===== config.mk =====
export PLATFORM = ihp-sg13g2
export DESIGN_NAME = seq_booth_multiplier
export DESIGN_NICKNAME = d
export VERILOG_FILES = /design/src/rtl/seq_booth_multiplier.sv
export SDC_FILE = /design/constraint.sdc
export NUM_CORES = 1
export LEC_CHECK = 0
export ABC_AREA = 0
export BUFFER_PORTS_ARGS = -buffer_cell sg13g2_buf_2
export CORE_UTILIZATION = 57
export DETAILED_ROUTE_END_ITERATION = 8
export GPL_TIMING_DRIVEN = 0
export PLACE_DENSITY = 0.81
export RECOVER_POWER = 50
export SLEW_MARGIN = 5
export SYNTH_ARGS = -nofsm -noshare
export SYNTH_HDL_FRONTEND = slang
export SYNTH_SLANG_ARGS = --single-unit

===== constraint.sdc =====
create_clock -name clk -period 1.82 [get_ports clk]
set_input_delay 0.364 -clock clk [delete_from_list [all_inputs] [get_ports clk]]
set_output_delay 0.364 -clock clk [all_outputs]
set_load 0.01 [all_outputs]

===== src/rtl/seq_booth_multiplier.sv =====
// Multi-cycle radix-2 Booth multiplier, signed/unsigned selectable at start.
// Optional early termination when SEQ_MULT_EARLY_TERM_EN is defined.
module seq_booth_multiplier #(
  parameter int unsigned WIDTH = 5
) (
  input  logic                 clk,
  input  logic                 rst_n,
  input  logic                 start,
  input  logic                 sgn,
  input  logic [WIDTH-1:0]     x,
  input  logic [WIDTH-1:0]     y,
  output logic                 busy,
  output logic                 done,
  output logic [2*WIDTH-1:0]   out
);

  localparam int unsigned CW = $clog2(WIDTH + 1);

  typedef enum logic [1:0] {IDLE, CALC, DONE} state_e;

  state_e             state_q, state_d;
  logic [WIDTH:0]     a_q, a_d, q_q, q_d, x_q, x_d;
  logic               qm1_q, qm1_d;
  logic [CW-1:0]      cnt_q, cnt_d;
  logic [2*WIDTH-1:0] out_q, out_d;
  logic               done_q, done_d, busy_q, busy_d;

  logic [WIDTH:0]     a_s, a_sh, q_sh, a_n, q_n;
  logic               last;

`ifdef SEQ_MULT_EARLY_TERM_EN
  logic [WIDTH:0]          mask;
  logic [CW-1:0]           rem;
  logic signed [2*WIDTH+1:0] prod;
`endif

  always_comb begin
    unique case ({q_q[0], qm1_q})
      2'b10:   a_s = a_q - x_q;
      2'b01:   a_s = a_q + x_q;
      default: a_s = a_q;
    endcase
    a_sh = {a_s[WIDTH], a_s[WIDTH:1]};
    q_sh = {a_s[0], q_q[WIDTH:1]};
    a_n  = a_sh;
    q_n  = q_sh;
`ifdef SEQ_MULT_EARLY_TERM_EN
    // q_q[WIDTH-k:0] still holds the unprocessed multiplier bits k..WIDTH;
    // once they are uniform every later step is a pure shift.
    mask = {(WIDTH+1){1'b1}} >> cnt_q;
    rem  = CW'(WIDTH) - cnt_q;
    prod = {a_sh, q_sh};
    last = ((q_q & mask) == '0) || ((q_q & mask) == mask);
    if (last) begin
      {a_n, q_n} = prod >>> rem;
    end
`else
    last = (cnt_q == CW'(WIDTH));
`endif
  end

  always_comb begin
    state_d = state_q;
    a_d     = a_q;
    q_d     = q_q;
    x_d     = x_q;
    qm1_d   = qm1_q;
    cnt_d   = cnt_q;
    out_d   = out_q;
    done_d  = 1'b0;
    unique case (state_q)
      IDLE: state_d = IDLE;
      CALC: begin
        a_d   = a_n;
        q_d   = q_n;
        qm1_d = q_q[0];
        cnt_d = cnt_q + 1'b1;
        if (last) begin
          state_d = DONE;
          done_d  = 1'b1;
          out_d   = {a_n[WIDTH-2:0], q_n};
        end
      end
      DONE:    state_d = IDLE;
      default: state_d = IDLE;
    endcase
    // A start seen on the DONE->IDLE edge is accepted so results can be
    // issued every WIDTH+2 cycles.
    if ((state_q == IDLE || state_q == DONE) && start) begin
      state_d = CALC;
      a_d     = '0;
      q_d     = {sgn & y[WIDTH-1], y};
      x_d     = {sgn & x[WIDTH-1], x};
      qm1_d   = 1'b0;
      cnt_d   = '0;
    end
    busy_d = (state_d != IDLE);
  end

  always_ff @(posedge clk or negedge rst_n) begin
    if (!rst_n) begin
      state_q <= IDLE;
      a_q     <= '0;
      q_q     <= '0;
      x_q     <= '0;
      qm1_q   <= 1'b0;
      cnt_q   <= '0;
      out_q   <= '0;
      done_q  <= 1'b0;
      busy_q  <= 1'b0;
    end else begin
      state_q <= state_d;
      a_q     <= a_d;
      q_q     <= q_d;
      x_q     <= x_d;
      qm1_q   <= qm1_d;
      cnt_q   <= cnt_d;
      out_q   <= out_d;
      done_q  <= done_d;
      busy_q  <= busy_d;
    end
  end

  assign busy = busy_q;
  assign done = done_q;
  assign out  = out_q;

endmodule


======== Word-level counts from Yosys, hierarchy flattened ========
Index checks and enable logic that the tools add are counted.
word-level totals
  latch bits .............................. 0
  bits in writable memories ............... 0
  bits in read-only memories .............. 0
  output and inout port bits .............. 12
  register bits after elaboration ......... 36
  memories ................................ 0
operators by class
  div/mod/pow operators ................... 0
  bitwise operators ....................... 2
  $mul .................................... 0
  magnitude comparators ................... 0
  reductions and logical operators ........ 6
  equality and inequality tests ........... 5
  multiplexer cells ....................... 14
  $add $sub $neg .......................... 3
  shift operators ......................... 0
operators with widths
  kind                 count
  $mux 6               4
  $pmux 6 s2           1
  $add 6x6->6          1
  $mux 2               3
  $mux 3               2
  $sub 6x6->6          1
  $eq 2x1->1 const B   2
  $eq 2x2->1 const B   2
  $mux 1               4
  $reduce_bool 2->1    2
  $add 3x1->3 const B  1
  $eq 3x3->1 const B   1
  $and 1x1->1          2
  $logic_not 2->1      1
  $reduce_and 2->1     1
  $logic_and 1x1->1    1
  $logic_or 1x1->1     1

======== Logic depth before layout (Yosys ltp) ========
Gate-level depths: netlist (run 1).
  word-level depth ........................ 5
  depth in mapped cells ................... 9

======== Least setup slack after synthesis (run 1) ========
No wires, ideal clock.
  kind .................................... register to register
  from .................................... reg q_q[0]
  to ...................................... reg a_q[4]
  period minus slack after synthesis ...... 1.404 ns
  slack ................................... 0.416 ns
  library setup time ...................... 0.138 ns
  cell stages (with the launch flop) ...... 9
  buffers on the path ..................... 0
  data arrival time ....................... 1.266 ns
  cell sequence ........................... dfrbpq_1 nand2b_2 a21oi_2 a221oi_1 a21o_2 a21o_1 nand3_1 mux2_1 a221oi_1
between the ends
  cells in the longest elaborated chain, start to end .. 4
RTL lines
  item                                             RTL line  text
  from (decl)                                      22        logic [WIDTH:0] a_q, a_d, q_q, q_d, x_q, x_d;
  from (signal assigned)                           114       q_q <= q_d;
  $eq 2x1->1 / $eq 2x2->1 (equally long branches)  38        unique case ({q_q[0], qm1_q})
  $pmux 6 s2 (*)                                   38
  $mux 6 (*)                                       71        unique case (state_q)
  $mux 6 (*)                                       89        if ((state_q == IDLE || state_q == DONE) && start) begin
  to (signal assigned)                             103       a_q <= '0;
  to (signal assigned)                             113       a_q <= a_d;
  to (decl)                                        22
Every way passes the cells marked *; elsewhere a longest branch is shown, timed or not. The select of a mux whose other input is x is not followed.
A chain may end at the register's enable or synchronous reset.

======== Worst setup path in the final report (run 1) ========
  from .................................... reg x_q[0]
  to ...................................... reg a_q[4]
between the ends
  cells in the longest elaborated chain, start to end .. 4
RTL lines
  item                                               RTL line  text
  from (decl)                                        22
  from (signal assigned)                             105       x_q <= '0;
  from (signal assigned)                             115       x_q <= x_d;
  $add 6x6->6 / $sub 6x6->6 (equally long branches)  40, 39
  $pmux 6 s2 (*)                                     38
  $mux 6 (*)                                         71
  $mux 6 (*)                                         89
Marks and branches as above.

==> results of run 1 <==
==> critical path: stages, from the launching register on <==
cell,delay (ns)
sg13g2_dfrbpq_1,0.21
sg13g2_buf_8,0.09
sg13g2_buf_1,0.15
sg13g2_nand2b_1,0.11
sg13g2_nor3_1,0.12
sg13g2_a221oi_1,0.06
sg13g2_buf_2,0.13
sg13g2_a21o_2,0.16
sg13g2_a21o_1,0.12
sg13g2_nand2_1,0.05
sg13g2_mux2_1,0.16
sg13g2_a221oi_1,0.16
==> per-layer routing <==
metal | global-route usage (%) | vias up
Metal5 | 0 | -
Metal3 | 11.2 | 40
Metal1 | - | 769
Metal4 | 0.238 | 0
Metal2 | 17.9 | 672
==> sequential cells by signal, summed over array words and instances (netlist names) <==
signal	cells
a_q	5
busy	1
cnt_q	3
done	1
out	10
q_q	6
qm1_q	1
state_q	1
x_q	6
==> through the flow <==
step / total power (W) / cell area (um^2) / utilization, % / worst slack (ns) / instances
after floorplan: 0.00273 / 3220 / - / 0.416 / 182
after global placement: 0.00301 / 3440 / 64.4 / 0.252 / 207
after detailed placement: 0.00311 / 3530 / 66.1 / 0.133 / 219
after CTS: 0.00350 / 3690 / 69.1 / 0.104 / 234
after global routing: 0.00374 / 3690 / 69.1 / 0.0205 / 237
final: 0.00350 / 3690 / 69.1 / 0.161 / 237
==> worst paths after layout <==
kind | depth (start not counted) | from | endpoint | slack [ns]
max | 11 | x_q[0] | a_q[4] | 0.16
min | 2 | out[9] | out[9] | 0.31
max reg2reg | 11 | x_q[0] | a_q[4] | 0.16
min reg2reg | 2 | out[9] | out[9] | 0.31
max in group asynchronous | 4 | rst_n | out[0] | 0.86
min in group asynchronous | 2 | rst_n | x_q[3] | 0.49
==> layout make-up <==
cell class              instances  area share (%)
clock buffers                   9            3.54
inverters                      14            2.06
repair buffers                 40            8.50
flip-flops and latches         34            45.1
plain buffers                   6            2.06
clock inverters                 6           0.884
multi-input cells             128            37.9
==> power by group through the flow <==
stage,registers [W],logic [W],clock network [W]
floorplan,0.00168,0.00105,0
global placement,0.00168,0.00133,0
detailed placement,0.00170,0.00141,0
CTS,0.00169,0.00142,0.000385
global route,0.00172,0.00160,0.000420
finish,0.00169,0.00143,0.000378
==> placed cells by master, fill, tap and decap left out, types with 7 or more instances in the layout <==
cell,n
sg13g2_mux2_1,14
sg13g2_a22oi_1,9
sg13g2_nor2_1,17
sg13g2_buf_4,9
sg13g2_o21ai_1,19
sg13g2_dfrbpq_1,34
sg13g2_inv_1,20
sg13g2_a21oi_1,10
sg13g2_buf_1,31
sg13g2_buf_2,13
sg13g2_nand3_1,7
==> kinds of logic (layout without fill, tap and decap cells) <==
logic type / Yosys count / after routing / share of synthesized area [%]
AOI/OAI and AO/OA: 47 / 47 / 15.1
xor gates and xnor gates: 11 / 11 / 4.96
DFF: 34 / 34 / 51.8
buffers and inverters: 20 / 75 / 4.74
muxes: 14 / 14 / 7.90
and+or+nand+nor: 56 / 56 / 15.5
==> timing repair <==
item	CTS	global route
setup buffers	0	3
endpoints found under the setup margin	0	1
hold buffers	0	0
gates resized for setup	0	0
==> impl_results.html, run 1 <==
<table>
<tr><th>Metric</th><th>Value</th></tr>
<tr><th colspan="2">Routing</th></tr>
<tr><td>First-pass DRT Iterations</td><td>4</td></tr>
<tr><td>Routed wl Metal3</td><td>2490 um</td></tr>
<tr><td>Final Routed Wirelength</td><td>5740 um</td></tr>
<tr><td>Via count normalized by instance count</td><td>6.25</td></tr>
<tr><td>Overall via count from detail_route</td><td>1481</td></tr>
<tr><td>DR WL/cell</td><td>24.2 um</td></tr>
<tr><td>Final ANT Viol Nets</td><td>0</td></tr>
<tr><td>Post-route Metal2 wirelength</td><td>3050 um</td></tr>
<tr><td>Top routing layer in use</td><td>Metal4</td></tr>
<tr><td>Number of DRC markers in iteration 0</td><td>67</td></tr>
<tr><td>Sum of Metal4 wire segment lengths after detailed routing</td><td>204 um</td></tr>
<tr><td>Post-detailed-route DRC marker count</td><td>0</td></tr>
<tr><th colspan="2">Layout</th></tr>
<tr><td>Number of antenna diodes</td><td>0</td></tr>
<tr><td>Fraction of layout instances using a drive strength above 1</td><td>12.7%</td></tr>
<tr><td>Area growth from synthesis to layout</td><td>14.8%</td></tr>
<tr><td>Fin nets</td><td>247</td></tr>
<tr><td>Layout fillers</td><td>264</td></tr>
<tr><td>Multi-input gate area in the final layout</td><td>1400 um^2</td></tr>
<tr><td>Area of all sequential standard cells</td><td>1670 um^2</td></tr>
<tr><th colspan="2">Place</th></tr>
<tr><td>Detailed-placement wirelength estimate</td><td>4300 um</td></tr>
<tr><td>Count of buffers from port buffering</td><td>25</td></tr>
<tr><td>Gpl congestion</td><td>0.482</td></tr>
<tr><th colspan="2">Yosys</th></tr>
<tr><td>Cell types occupying the most area after synthesis</td><td>sg13g2_dfrbpq_1 52%, sg13g2_mux2_1 7.9%, sg13g2_o21ai_1 5.4%</td></tr>
<tr><td>Most common library cells after synthesis</td><td>34 x sg13g2_dfrbpq_1, 19 x sg13g2_o21ai_1, 17 x sg13g2_nor2_1</td></tr>
<tr><td>Predominant post-synthesis flop cell</td><td>sg13g2_dfrbpq_1</td></tr>
<tr><td>Mean post-synth cell area</td><td>17.7 um^2</td></tr>
<tr><td>Yosys warns</td><td>1</td></tr>
<tr><td>Cell area after synthesis</td><td>3220 um^2</td></tr>
<tr><td>Library cells used by synthesis</td><td>28</td></tr>
<tr><td>Flip-flop and latch count after synthesis</td><td>34</td></tr>
<tr><td>Post-synthesis net count</td><td>196</td></tr>
<tr><td>Part of the Yosys area used for sequential elements</td><td>51.8%</td></tr>
<tr><td>Leading area contributor after synthesis</td><td>sg13g2_dfrbpq_1</td></tr>
<tr><td>Fraction of post-synthesis cell area in the top cell type by area</td><td>51.8%</td></tr>
<tr><td>Cell count after synthesis</td><td>182</td></tr>
<tr><td>Cell with the most instances after synthesis</td><td>sg13g2_dfrbpq_1</td></tr>
<tr><th colspan="2">Clocking</th></tr>
<tr><td>Number of clock sinks</td><td>34</td></tr>
<tr><td>CTS tree</td><td>done</td></tr>
<tr><td>Clock input transition at the sequential cells of the worst setup and hold paths</td><td>0.04 ns</td></tr>
<tr><td>Clock latency reported for the late side of the worst-skew pair</td><td>0.22 ns</td></tr>
<tr><td>CTS Buffer Depth</td><td>2</td></tr>
<tr><td>H-Tree Depth</td><td>3</td></tr>
<tr><td>Root buffer cell</td><td>sg13g2_buf_4</td></tr>
<tr><td>CTS Buf Count</td><td>9</td></tr>
<tr><th colspan="2">Flow run</th></tr>
<tr><td>Number of max-capacitance violations reported</td><td>0</td></tr>
<tr><th colspan="2">STA</th></tr>
<tr><td>Setup repair after global routing missed its margin</td><td>no</td></tr>
<tr><td>Max transition margin</td><td>88.6%</td></tr>
<tr><td>Total negative slack</td><td>0 ns</td></tr>
<tr><td>Setup Viol. Count Final</td><td>0</td></tr>
<tr><td>Clk_skew</td><td>0.00441 ns</td></tr>
<tr><td>Slew Limit Fails</td><td>0</td></tr>
<tr><td>Count of endpoints failing hold in the final timing report</td><td>0</td></tr>
<tr><td>Smallest hold slack</td><td>0.308 ns</td></tr>
<tr><td>Achievable Freq</td><td>603 MHz</td></tr>
<tr><td>Slew at the pin with the worst max-slew slack</td><td>0.285 ns</td></tr>
<tr><td>Clock period minus worst slack</td><td>1.66 ns</td></tr>
<tr><td>Pins over their fanout limit</td><td>0</td></tr>
<tr><td>Fraction of the cycle the final worst path needs</td><td>91.2%</td></tr>
<tr><th colspan="2">GRT</th></tr>
<tr><td>Maximum number of pins on one net before global-route repair</td><td>9</td></tr>
<tr><td>Tot GR Track Use</td><td>7.11%</td></tr>
<tr><td>Vias in the first global route</td><td>1568</td></tr>
<tr><td>Number of antenna violations at the first check in global routing</td><td>0</td></tr>
<tr><td>Remaining global-route overflow</td><td>0</td></tr>
<tr><td>First-pass GRT wire length</td><td>9500 um</td></tr>
<tr><th colspan="2">Worst setup path</th></tr>
<tr><td>Data required time of the worst path</td><td>1.90 ns</td></tr>
<tr><td>Crit path arrival time</td><td>1.74 ns</td></tr>
<tr><td>Critical path start-end classification</td><td>reg -&gt; reg</td></tr>
<tr><td>Max Fanout on Critical Path</td><td>8</td></tr>
<tr><td>Crit path launch type</td><td>flip-flop</td></tr>
<tr><td>Kind of end point of the critical path</td><td>flip-flop</td></tr>
<tr><th colspan="2">Pwr</th></tr>
<tr><td>Clock power share</td><td>10.8%</td></tr>
<tr><td>Power spent charging and discharging nets</td><td>0.00112 W</td></tr>
<tr><td>Combinational power share</td><td>40.9%</td></tr>
<tr><td>Power share of the sequential group</td><td>48.3%</td></tr>
<tr><td>Cell Pwr Density</td><td>949 nW/um^2</td></tr>
<tr><td>Static power due to leakage</td><td>122 nW</td></tr>
<tr><td>Power Internal</td><td>0.00238 W</td></tr>
<tr><td>Sw Ratio</td><td>32.0%</td></tr>
<tr><td>VDD IR max</td><td>11.7 mV</td></tr>
<tr><th colspan="2">Die</th></tr>
<tr><td>Initial core utilization</td><td>60.2%</td></tr>
<tr><td>Y dimension of the die</td><td>110 um</td></tr>
<tr><td>Die Area</td><td>12100 um^2</td></tr>
<tr><td>Count of standard-cell rows</td><td>19</td></tr>
<tr><td>Area of the core</td><td>5340 um^2</td></tr>
<tr><td>Count of boundary I/O pins</td><td>26</td></tr>
<tr><td>Well Taps</td><td>0</td></tr>
<tr><td>Overall die width</td><td>110 um</td></tr>
<tr><th colspan="2">Run status</th></tr>
<tr><td>Status</td><td>finished clean</td></tr>
<tr><th colspan="2">Worst hold path</th></tr>
<tr><td>Type of the tightest min-delay check</td><td>reg -&gt; reg</td></tr>
</table>
No activity file was read; power rests on OpenSTA's default activity.
==> run 2, diff against run 1 <==
CELL_PAD_IN_SITES_DETAIL_PLACEMENT = 1   (was not set)
CELL_PAD_IN_SITES_GLOBAL_PLACEMENT = 2   (was not set)
CORE_UTILIZATION = 38   (was 57)
GPL_TIMING_DRIVEN = 1   (was 0)
PLACE_DENSITY = not set   (was 0.81)
PLACE_DENSITY_LB_ADDON = 0.1   (was not set)
clock period = 1.7 ns   (was 1.82 ns; I/O delays follow)
==> run 2 against run 1 <==
Against the previous run: combinational power up 6%; global-route usage decreased by 1.2 points; worst hold slack worse by 0.0043 ns; power is 6.7% higher; die area up 33%; clock-buffer cell count unchanged; cell count decreased by 3.8%; first-iteration DRC count grew 42%; sequential share of layout area increased by 0.86 points; sequential cell count stayed put; critical endpoint unchanged.
==> impl_results.html, run 2 (synthesized netlist as in run 1, its figures left out) <==
<table>
<tr><th>Metric</th><th>Value</th></tr>
<tr><th colspan="2">STA</th></tr>
<tr><td>Setup Viol. Count Final</td><td>0 (unchanged)</td></tr>
<tr><td>Slew at the pin with the worst max-slew slack</td><td>0.290 ns (was 0.285 ns)</td></tr>
<tr><td>Achievable Freq</td><td>632 MHz (was 603 MHz)</td></tr>
<tr><td>Clock period minus worst slack</td><td>1.58 ns (was 1.66 ns)</td></tr>
<tr><td>Max transition margin</td><td>88.4% (was 88.6%)</td></tr>
<tr><td>Fraction of the cycle the final worst path needs</td><td>93.0% (was 91.2%)</td></tr>
<tr><td>Count of endpoints failing hold in the final timing report</td><td>0 (unchanged)</td></tr>
<tr><td>Clk_skew</td><td>0.00723 ns (was 0.00441 ns)</td></tr>
<tr><td>Final worst-path setup slack</td><td>0.119 ns (was 0.161 ns)</td></tr>
<tr><td>Smallest hold slack</td><td>0.304 ns (was 0.308 ns)</td></tr>
<tr><td>Pins over their fanout limit</td><td>0 (unchanged)</td></tr>
<tr><td>Slew Limit Fails</td><td>0 (unchanged)</td></tr>
<tr><th colspan="2">Die</th></tr>
<tr><td>Initial core utilization</td><td>40.4% (was 60.2%)</td></tr>
<tr><td>Count of standard-cell rows</td><td>23 (was 19)</td></tr>
<tr><td>Die Area</td><td>16100 um^2 (was 12100 um^2)</td></tr>
<tr><td>Count of boundary I/O pins</td><td>26 (unchanged)</td></tr>
<tr><td>Well Taps</td><td>0 (unchanged)</td></tr>
<tr><td>Area of the core</td><td>7970 um^2 (was 5340 um^2)</td></tr>
<tr><td>Overall die width</td><td>127 um (was 110 um)</td></tr>
<tr><td>Y dimension of the die</td><td>127 um (was 110 um)</td></tr>
<tr><th colspan="2">GRT</th></tr>
<tr><td>Number of antenna violations at the first check in global routing</td><td>0 (unchanged)</td></tr>
<tr><td>First-pass GRT wire length</td><td>10200 um (was 9500 um)</td></tr>
<tr><td>Maximum number of pins on one net before global-route repair</td><td>9 (unchanged)</td></tr>
<tr><td>Tot GR Track Use</td><td>5.95% (was 7.11%)</td></tr>
<tr><td>Remaining global-route overflow</td><td>0 (unchanged)</td></tr>
<tr><td>Vias in the first global route</td><td>1567 (was 1568)</td></tr>
<tr><th colspan="2">Layout</th></tr>
<tr><td>Largest register FFs</td><td>10 (unchanged)</td></tr>
<tr><td>Multi-input gate area in the final layout</td><td>1410 um^2 (was 1400 um^2)</td></tr>
<tr><td>Most frequent standard cell in the layout excluding fill and tap cells</td><td>sg13g2_dfrbpq_1 (unchanged)</td></tr>
<tr><td>Final std cells w/o fill</td><td>228 (was 237)</td></tr>
<tr><td>Fraction of layout instances using a drive strength above 1</td><td>18.0% (was 12.7%)</td></tr>
<tr><td>Area of all sequential standard cells</td><td>1670 um^2 (unchanged)</td></tr>
<tr><td>Post-route cell area</td><td>3630 um^2 (was 3690 um^2)</td></tr>
<tr><td>Fin nets</td><td>238 (was 247)</td></tr>
<tr><td>Layout fillers</td><td>543 (was 264)</td></tr>
<tr><td>Commonest cells after routing, fill and taps aside</td><td>34 x sg13g2_dfrbpq_1, 25 x sg13g2_buf_2, 20 x sg13g2_inv_1 (was 34 x sg13g2_dfrbpq_1, 31 x sg13g2_buf_1, 20 x sg13g2_inv_1)</td></tr>
<tr><td>Number of antenna diodes</td><td>0 (unchanged)</td></tr>
<tr><td>Area growth from synthesis to layout</td><td>12.7% (was 14.8%)</td></tr>
<tr><th colspan="2">Place</th></tr>
<tr><td>Post-placement cell count</td><td>212 (was 219)</td></tr>
<tr><td>Gpl congestion</td><td>0.477 (was 0.482)</td></tr>
<tr><td>Worst slack, placed</td><td>0.0688 ns (was 0.133 ns)</td></tr>
<tr><td>Detailed-placement wirelength estimate</td><td>4900 um (was 4300 um)</td></tr>
<tr><td>Count of buffers from port buffering</td><td>25 (unchanged)</td></tr>
<tr><td>Placed Area</td><td>3450 um^2 (was 3530 um^2)</td></tr>
<tr><th colspan="2">Routing</th></tr>
<tr><td>Via count normalized by instance count</td><td>6.30 (was 6.25)</td></tr>
<tr><td>Routed wl Metal3</td><td>2630 um (was 2490 um)</td></tr>
<tr><td>Post-detailed-route DRC marker count</td><td>0 (unchanged)</td></tr>
<tr><td>Final ANT Viol Nets</td><td>0 (unchanged)</td></tr>
<tr><td>Post-route Metal2 wirelength</td><td>3790 um (was 3050 um)</td></tr>
<tr><td>Overall via count from detail_route</td><td>1436 (was 1481)</td></tr>
<tr><td>First-pass DRT Iterations</td><td>3 (was 4)</td></tr>
<tr><td>Number of DRC markers in iteration 0</td><td>95 (was 67)</td></tr>
<tr><td>Final Routed Wirelength</td><td>6490 um (was 5740 um)</td></tr>
<tr><td>DR WL/cell</td><td>28.4 um (was 24.2 um)</td></tr>
<tr><td>Sum of Metal4 wire segment lengths after detailed routing</td><td>71 um (was 204 um)</td></tr>
<tr><th colspan="2">Worst setup path</th></tr>
<tr><td>R2r startpoint</td><td>x_q[0] (unchanged)</td></tr>
<tr><td>Max Fanout on Critical Path</td><td>8 (unchanged)</td></tr>
<tr><td>Reg-to-reg endpoint</td><td>a_q[4] (unchanged)</td></tr>
<tr><td>Crit path launch type</td><td>flip-flop (unchanged)</td></tr>
<tr><td>Data required time of the worst path</td><td>1.78 ns (was 1.90 ns)</td></tr>
<tr><td>Kind of end point of the critical path</td><td>flip-flop (unchanged)</td></tr>
<tr><td>Crit path arrival time</td><td>1.66 ns (was 1.74 ns)</td></tr>
<tr><td>Setup slack on the worst flop-to-flop path</td><td>0.12 ns (was 0.16 ns)</td></tr>
<tr><td>Critical path start-end classification</td><td>reg -&gt; reg (unchanged)</td></tr>
<tr><td>Worst reg2reg path depth</td><td>10 (was 11)</td></tr>
<tr><th colspan="2">Clocking</th></tr>
<tr><td>Clock latency reported for the late side of the worst-skew pair</td><td>0.22 ns (about the same)</td></tr>
<tr><td>Root buffer cell</td><td>sg13g2_buf_4 (unchanged)</td></tr>
<tr><td>Number of clock sinks</td><td>34 (unchanged)</td></tr>
<tr><td>CTS Buffer Depth</td><td>2 (unchanged)</td></tr>
<tr><td>H-Tree Depth</td><td>3 (unchanged)</td></tr>
<tr><td>CTS tree</td><td>done (unchanged)</td></tr>
<tr><td>Clock input transition at the sequential cells of the worst setup and hold paths</td><td>0.04 ns (about the same)</td></tr>
<tr><td>CTS Buf Count</td><td>9 (unchanged)</td></tr>
<tr><th colspan="2">Pwr</th></tr>
<tr><td>Cell Pwr Density</td><td>1030 nW/um^2 (was 949 nW/um^2)</td></tr>
<tr><td>VDD IR max</td><td>5.03 mV (was 11.7 mV)</td></tr>
<tr><td>Overall Power</td><td>0.00374 W (was 0.00350 W)</td></tr>
<tr><td>Static power due to leakage</td><td>269 nW (was 122 nW)</td></tr>
<tr><th colspan="2">Worst hold path</th></tr>
<tr><td>Type of the tightest min-delay check</td><td>reg -&gt; reg (unchanged)</td></tr>
<tr><td>End point of the worst hold path</td><td>cnt_q[2] (was out[9])</td></tr>
<tr><td>Depth of the worst hold-timing path</td><td>1 (was 2)</td></tr>
<tr><td>Hold wc startpoint</td><td>cnt_q[2] (was out[9])</td></tr>
<tr><th colspan="2">Flow run</th></tr>
<tr><td>Number of max-capacitance violations reported</td><td>0 (unchanged)</td></tr>
<tr><th colspan="2">Run status</th></tr>
<tr><td>Status</td><td>finished clean (unchanged)</td></tr>
</table>
==> run 2: through the flow <==
step	TNS [ns]	util [%]
final	0	45.5
after global routing	-0.0126	45.5
after CTS	0	45.3
after detailed placement	0	43.3
after global placement	0	43.3
after floorplan	0	-
==> run 2: how the worst max path moves through the flow <==
stage            from      to  slack [ns]  cells after the start
3_5_place_dp   x_q[0]  a_q[4]        0.07                      9
2_1_floorplan  q_q[0]  a_q[4]        0.30                      8
4_1_cts        x_q[0]  a_q[4]        0.02                      9
6_report       x_q[0]  a_q[4]        0.12                     10
5_1_grt        x_q[1]  out[9]      -0.007                      8
3_3_place_gp   x_q[0]  a_q[4]        0.18                      8
==> run 2: layout make-up <==
type	count	share of cell area (%)
inverters	14	2.10
clock buffers	9	3.60
repair buffers	37	8.66
flip-flops and latches	34	45.9
clock inverters	6	0.901
multi-input cells	128	38.8
==> run 2: per-layer routing <==
| metal | part of all wire, % | vias up | track usage (%) |
|---|---|---|---|
| Metal1 | - | 749 | - |
| Metal3 | 40 | 10 | 8.50 |
| Metal5 | 0 | - | 0 |
| Metal2 | 58 | 677 | 16.1 |
| Metal4 | 1.1 | 0 | 0.147 |
==> run 2: what timing repair did <==
item | in CTS | in global routing
resized for setup | 0 | 2
endpoints found under the hold margin | 0 | 0
setup buffers | 0 | 1
setup endpoints to repair | 0 | 5
hold buffers | 0 | 0
==> run 2: where the power goes <==
| group | internal, W | switching [W] |
|---|---|---|
| Combinational | 0.000693 | 0.000826 |
| Sequential | 0.00162 | 0.000203 |
| Clock | 0.000204 | 0.000196 |
| Total | 0.00252 | 0.00122 |
==> run 2: worst max-delay path: stages (launching register included) <==
cell	delay, ns
sg13g2_dfrbpq_1	0.22
sg13g2_buf_2	0.15
sg13g2_nand2b_1	0.11
sg13g2_nor3_2	0.12
sg13g2_a221oi_1	0.06
sg13g2_buf_2	0.12
sg13g2_a21o_2	0.16
sg13g2_a21o_1	0.12
sg13g2_nand2_1	0.05
sg13g2_mux2_1	0.16
sg13g2_a221oi_1	0.15
==> run 3, diff against run 2 <==
CORE_ASPECT_RATIO = 1.1   (was not set)
==> run 3 against run 2 <==
Against the previous run: sequential power about the same; clock power grew 2%; power is 0.46% lower; clock skew down 0.0026 ns; die area hardly changed; register-to-register slack gained 0.02 ns; maximum frequency rose by 0.98%; sequential cell count did not move; clock-buffer cell count is the same; routed wire length fell by 3.3%; global-route usage fell by 0.27 points; critical path depth fell by 2; critical endpoint unchanged; largest cell class unchanged; highest routed layer unchanged.
==> impl_results.html, run 3 (synthesized netlist as in run 1, its figures left out) <==
<table>
<tr><th>Metric</th><th>Value</th></tr>
<tr><th colspan="2">Worst setup path</th></tr>
<tr><td>First element of the critical path</td><td>x_q[0] (unchanged)</td></tr>
<tr><td>Max Fanout on Critical Path</td><td>6 (was 8)</td></tr>
<tr><td>Kind of end point of the critical path</td><td>flip-flop (unchanged)</td></tr>
<tr><td>Crit path launch type</td><td>flip-flop (unchanged)</td></tr>
<tr><td>Critical path start-end classification</td><td>reg -&gt; reg (unchanged)</td></tr>
<tr><td>Crit path arrival time</td><td>1.65 ns (was 1.66 ns)</td></tr>
<tr><td>R2r startpoint</td><td>x_q[0] (unchanged)</td></tr>
<tr><td>Data required time of the worst path</td><td>1.79 ns (was 1.78 ns)</td></tr>
<tr><th colspan="2">Pwr</th></tr>
<tr><td>VDD IR max</td><td>6.67 mV (was 5.03 mV)</td></tr>
<tr><td>Power share of the sequential group</td><td>48.8% (was 48.7%)</td></tr>
<tr><td>Static power due to leakage</td><td>286 nW (was 269 nW)</td></tr>
<tr><td>Overall Power</td><td>0.00372 W (was 0.00374 W)</td></tr>
<tr><td>Power Internal</td><td>0.00252 W (about the same)</td></tr>
<tr><td>Sw Ratio</td><td>32.4% (was 32.7%)</td></tr>
<tr><td>Clock power share</td><td>10.9% (was 10.7%)</td></tr>
<tr><td>Combinational power share</td><td>40.2% (was 40.6%)</td></tr>
<tr><td>Power spent charging and discharging nets</td><td>0.00120 W (was 0.00122 W)</td></tr>
<tr><td>Cell Pwr Density</td><td>1020 nW/um^2 (was 1030 nW/um^2)</td></tr>
<tr><th colspan="2">Layout</th></tr>
<tr><td>Fraction of layout instances using a drive strength above 1</td><td>15.6% (was 18.0%)</td></tr>
<tr><td>Commonest cells after routing, fill and taps aside</td><td>34 x sg13g2_dfrbpq_1, 20 x sg13g2_inv_1, 20 x sg13g2_buf_2 (was 34 x sg13g2_dfrbpq_1, 25 x sg13g2_buf_2, 20 x sg13g2_inv_1)</td></tr>
<tr><td>Number of antenna diodes</td><td>0 (unchanged)</td></tr>
<tr><td>Post-route cell area</td><td>3650 um^2 (was 3630 um^2)</td></tr>
<tr><td>Most frequent standard cell in the layout excluding fill and tap cells</td><td>sg13g2_dfrbpq_1 (unchanged)</td></tr>
<tr><td>Layout fillers</td><td>570 (was 543)</td></tr>
<tr><td>Largest register FFs</td><td>10 (unchanged)</td></tr>
<tr><td>Fin nets</td><td>241 (was 238)</td></tr>
<tr><td>Area growth from synthesis to layout</td><td>13.4% (was 12.7%)</td></tr>
<tr><th colspan="2">Clocking</th></tr>
<tr><td>Resized Gates After CTS</td><td>0 (unchanged)</td></tr>
<tr><td>Root buffer cell</td><td>sg13g2_buf_4 (unchanged)</td></tr>
<tr><td>CTS tree</td><td>done (unchanged)</td></tr>
<tr><td>Clock latency reported for the late side of the worst-skew pair</td><td>0.22 ns (about the same)</td></tr>
<tr><td>CTS Buf Count</td><td>9 (unchanged)</td></tr>
<tr><td>H-Tree Depth</td><td>3 (unchanged)</td></tr>
<tr><td>CTS Buffer Depth</td><td>2 (unchanged)</td></tr>
<tr><td>Clock input transition at the sequential cells of the worst setup and hold paths</td><td>0.04 ns (about the same)</td></tr>
<tr><td>Number of clock sinks</td><td>34 (unchanged)</td></tr>
<tr><td>Hold-fix buffer count after cts</td><td>0 (unchanged)</td></tr>
<tr><th colspan="2">Routing</th></tr>
<tr><td>Post-detailed-route DRC marker count</td><td>0 (unchanged)</td></tr>
<tr><td>Final ANT Viol Nets</td><td>0 (unchanged)</td></tr>
<tr><td>Overall via count from detail_route</td><td>1436 (unchanged)</td></tr>
<tr><td>Via count normalized by instance count</td><td>6.22 (was 6.30)</td></tr>
<tr><td>First-pass DRT Iterations</td><td>4 (was 3)</td></tr>
<tr><td>Number of DRC markers in iteration 0</td><td>64 (was 95)</td></tr>
<tr><td>DR WL/cell</td><td>27.1 um (was 28.4 um)</td></tr>
<tr><td>Final Routed Wirelength</td><td>6270 um (was 6490 um)</td></tr>
<tr><th colspan="2">STA</th></tr>
<tr><td>Achievable Freq</td><td>639 MHz (was 632 MHz)</td></tr>
<tr><td>Slew Limit Fails</td><td>0 (unchanged)</td></tr>
<tr><td>Slew at the pin with the worst max-slew slack</td><td>0.349 ns (was 0.290 ns)</td></tr>
<tr><td>Setup repair after global routing missed its margin</td><td>no</td></tr>
<tr><td>Pins over their fanout limit</td><td>0 (unchanged)</td></tr>
<tr><td>Total negative slack</td><td>0 ns (unchanged)</td></tr>
<tr><td>Fraction of the cycle the final worst path needs</td><td>92.1% (was 93.0%)</td></tr>
<tr><td>Max transition margin</td><td>86.1% (was 88.4%)</td></tr>
<tr><td>Count of endpoints failing hold in the final timing report</td><td>0 (unchanged)</td></tr>
<tr><td>Clk_skew</td><td>0.00463 ns (was 0.00723 ns)</td></tr>
<tr><td>Clock period minus worst slack</td><td>1.57 ns (was 1.58 ns)</td></tr>
<tr><td>Setup Viol. Count Final</td><td>0 (unchanged)</td></tr>
<tr><th colspan="2">Flow run</th></tr>
<tr><td>Number of max-capacitance violations reported</td><td>0 (unchanged)</td></tr>
<tr><th colspan="2">Die</th></tr>
<tr><td>Well Taps</td><td>0 (unchanged)</td></tr>
<tr><td>Count of standard-cell rows</td><td>25 (was 23)</td></tr>
<tr><td>Die Area</td><td>16100 um^2 (about the same)</td></tr>
<tr><td>Count of boundary I/O pins</td><td>26 (unchanged)</td></tr>
<tr><td>Overall die width</td><td>123 um (was 127 um)</td></tr>
<tr><td>Initial core utilization</td><td>39.0% (was 40.4%)</td></tr>
<tr><td>Area of the core</td><td>8260 um^2 (was 7970 um^2)</td></tr>
<tr><td>Y dimension of the die</td><td>132 um (was 127 um)</td></tr>
<tr><th colspan="2">Place</th></tr>
<tr><td>Gpl congestion</td><td>0.483 (was 0.477)</td></tr>
<tr><td>Placed Area</td><td>3490 um^2 (was 3450 um^2)</td></tr>
<tr><td>Detailed-placement wirelength estimate</td><td>4860 um (was 4900 um)</td></tr>
<tr><td>Count of buffers from port buffering</td><td>25 (unchanged)</td></tr>
<tr><th colspan="2">Run status</th></tr>
<tr><td>Status</td><td>finished clean (unchanged)</td></tr>
<tr><th colspan="2">GRT</th></tr>
<tr><td>First-pass GRT wire length</td><td>9890 um (was 10200 um)</td></tr>
<tr><td>Maximum number of pins on one net before global-route repair</td><td>9 (unchanged)</td></tr>
<tr><td>Remaining global-route overflow</td><td>0 (unchanged)</td></tr>
<tr><td>Tot GR Track Use</td><td>5.67% (was 5.95%)</td></tr>
<tr><td>Number of antenna violations at the first check in global routing</td><td>0 (unchanged)</td></tr>
<tr><td>Vias in the first global route</td><td>1536 (was 1567)</td></tr>
<tr><th colspan="2">Worst hold path</th></tr>
<tr><td>Type of the tightest min-delay check</td><td>in -&gt; reg (was reg -&gt; reg)</td></tr>
<tr><td>Hold wc startpoint</td><td>sgn (was cnt_q[2])</td></tr>
</table>
-- run 3: changes by cell type in the layout (fill, tap and decap cells not counted) --
cell,change
sg13g2_buf_2,-5
sg13g2_nor3_1,+1
sg13g2_buf_1,+7
sg13g2_nor3_2,-1
sg13g2_buf_8,+1
-- run 3: final timing paths --
path,slack (ns),endpoint,depth (start not counted)
max,0.13,a_q[4],8
min,0.29,x_q[5],3
max reg2reg,0.13,a_q[4],8
min reg2reg,0.31,a_q[2],2
max in group asynchronous,0.75,a_q[1],3
min in group asynchronous,0.40,out[9],1
-- run 3: power groups by stage --
stage          Clock, W  Combinational [W]  Sequential [W]
2_1_floorplan         0            0.00113         0.00180
3_3_place_gp          0            0.00148         0.00182
3_5_place_dp          0            0.00150         0.00183
4_1_cts        0.000422            0.00151         0.00182
5_1_grt        0.000460            0.00167         0.00185
6_report       0.000407            0.00150         0.00182
-- run 3: cell type report --
type / instances / area [um^2] / share of cell area, %
Clock buffer: 9 / 131 / 3.58
Clock inverter: 6 / 32.7 / 0.896
Multi-Input combinational cell: 128 / 1400 / 38.4
Sequential cell: 34 / 1670 / 45.7
Inverter: 14 / 76.2 / 2.09
Timing Repair Buffer: 40 / 343 / 9.40
-- run 3: worst max-delay path, stage by stage, from the launching register on --
cell and delay, ns:
sg13g2_dfrbpq_1 0.25, sg13g2_buf_1 0.17, sg13g2_a21oi_2 0.08, sg13g2_a221oi_1 0.27, sg13g2_a21o_2 0.20, sg13g2_a21o_1 0.11, sg13g2_nand3_1 0.10, sg13g2_mux2_1 0.15
sg13g2_a221oi_1 0.12
-- run 3: per-layer routing --
metal | vias up | routed length (um) | track usage [%]
Metal1 | 755 | - | -
Metal2 | 671 | 3650 | 15.3
Metal3 | 10 | 2580 | 8.35
Metal4 | 0 | 33 | 0
Metal5 | - | 0 | 0
-- run 3: what timing repair did --
item / in CTS / in global routing
endpoints found under the hold margin: 0 / 0
setup buffers: 0 / 1
setup endpoints to repair: 0 / 1
-- run 3: metrics by stage --
stage	std cells	util (%)	hold WS, ns	worst slack [ns]
2_1_floorplan	182	-	0.271	0.296
3_3_place_gp	215	42.2	0.285	0.164
3_5_place_dp	215	42.2	0.295	0.127
4_1_cts	230	44.2	0.281	0.113
5_1_grt	231	44.2	0.274	0.00804
6_report	231	44.2	0.294	0.134
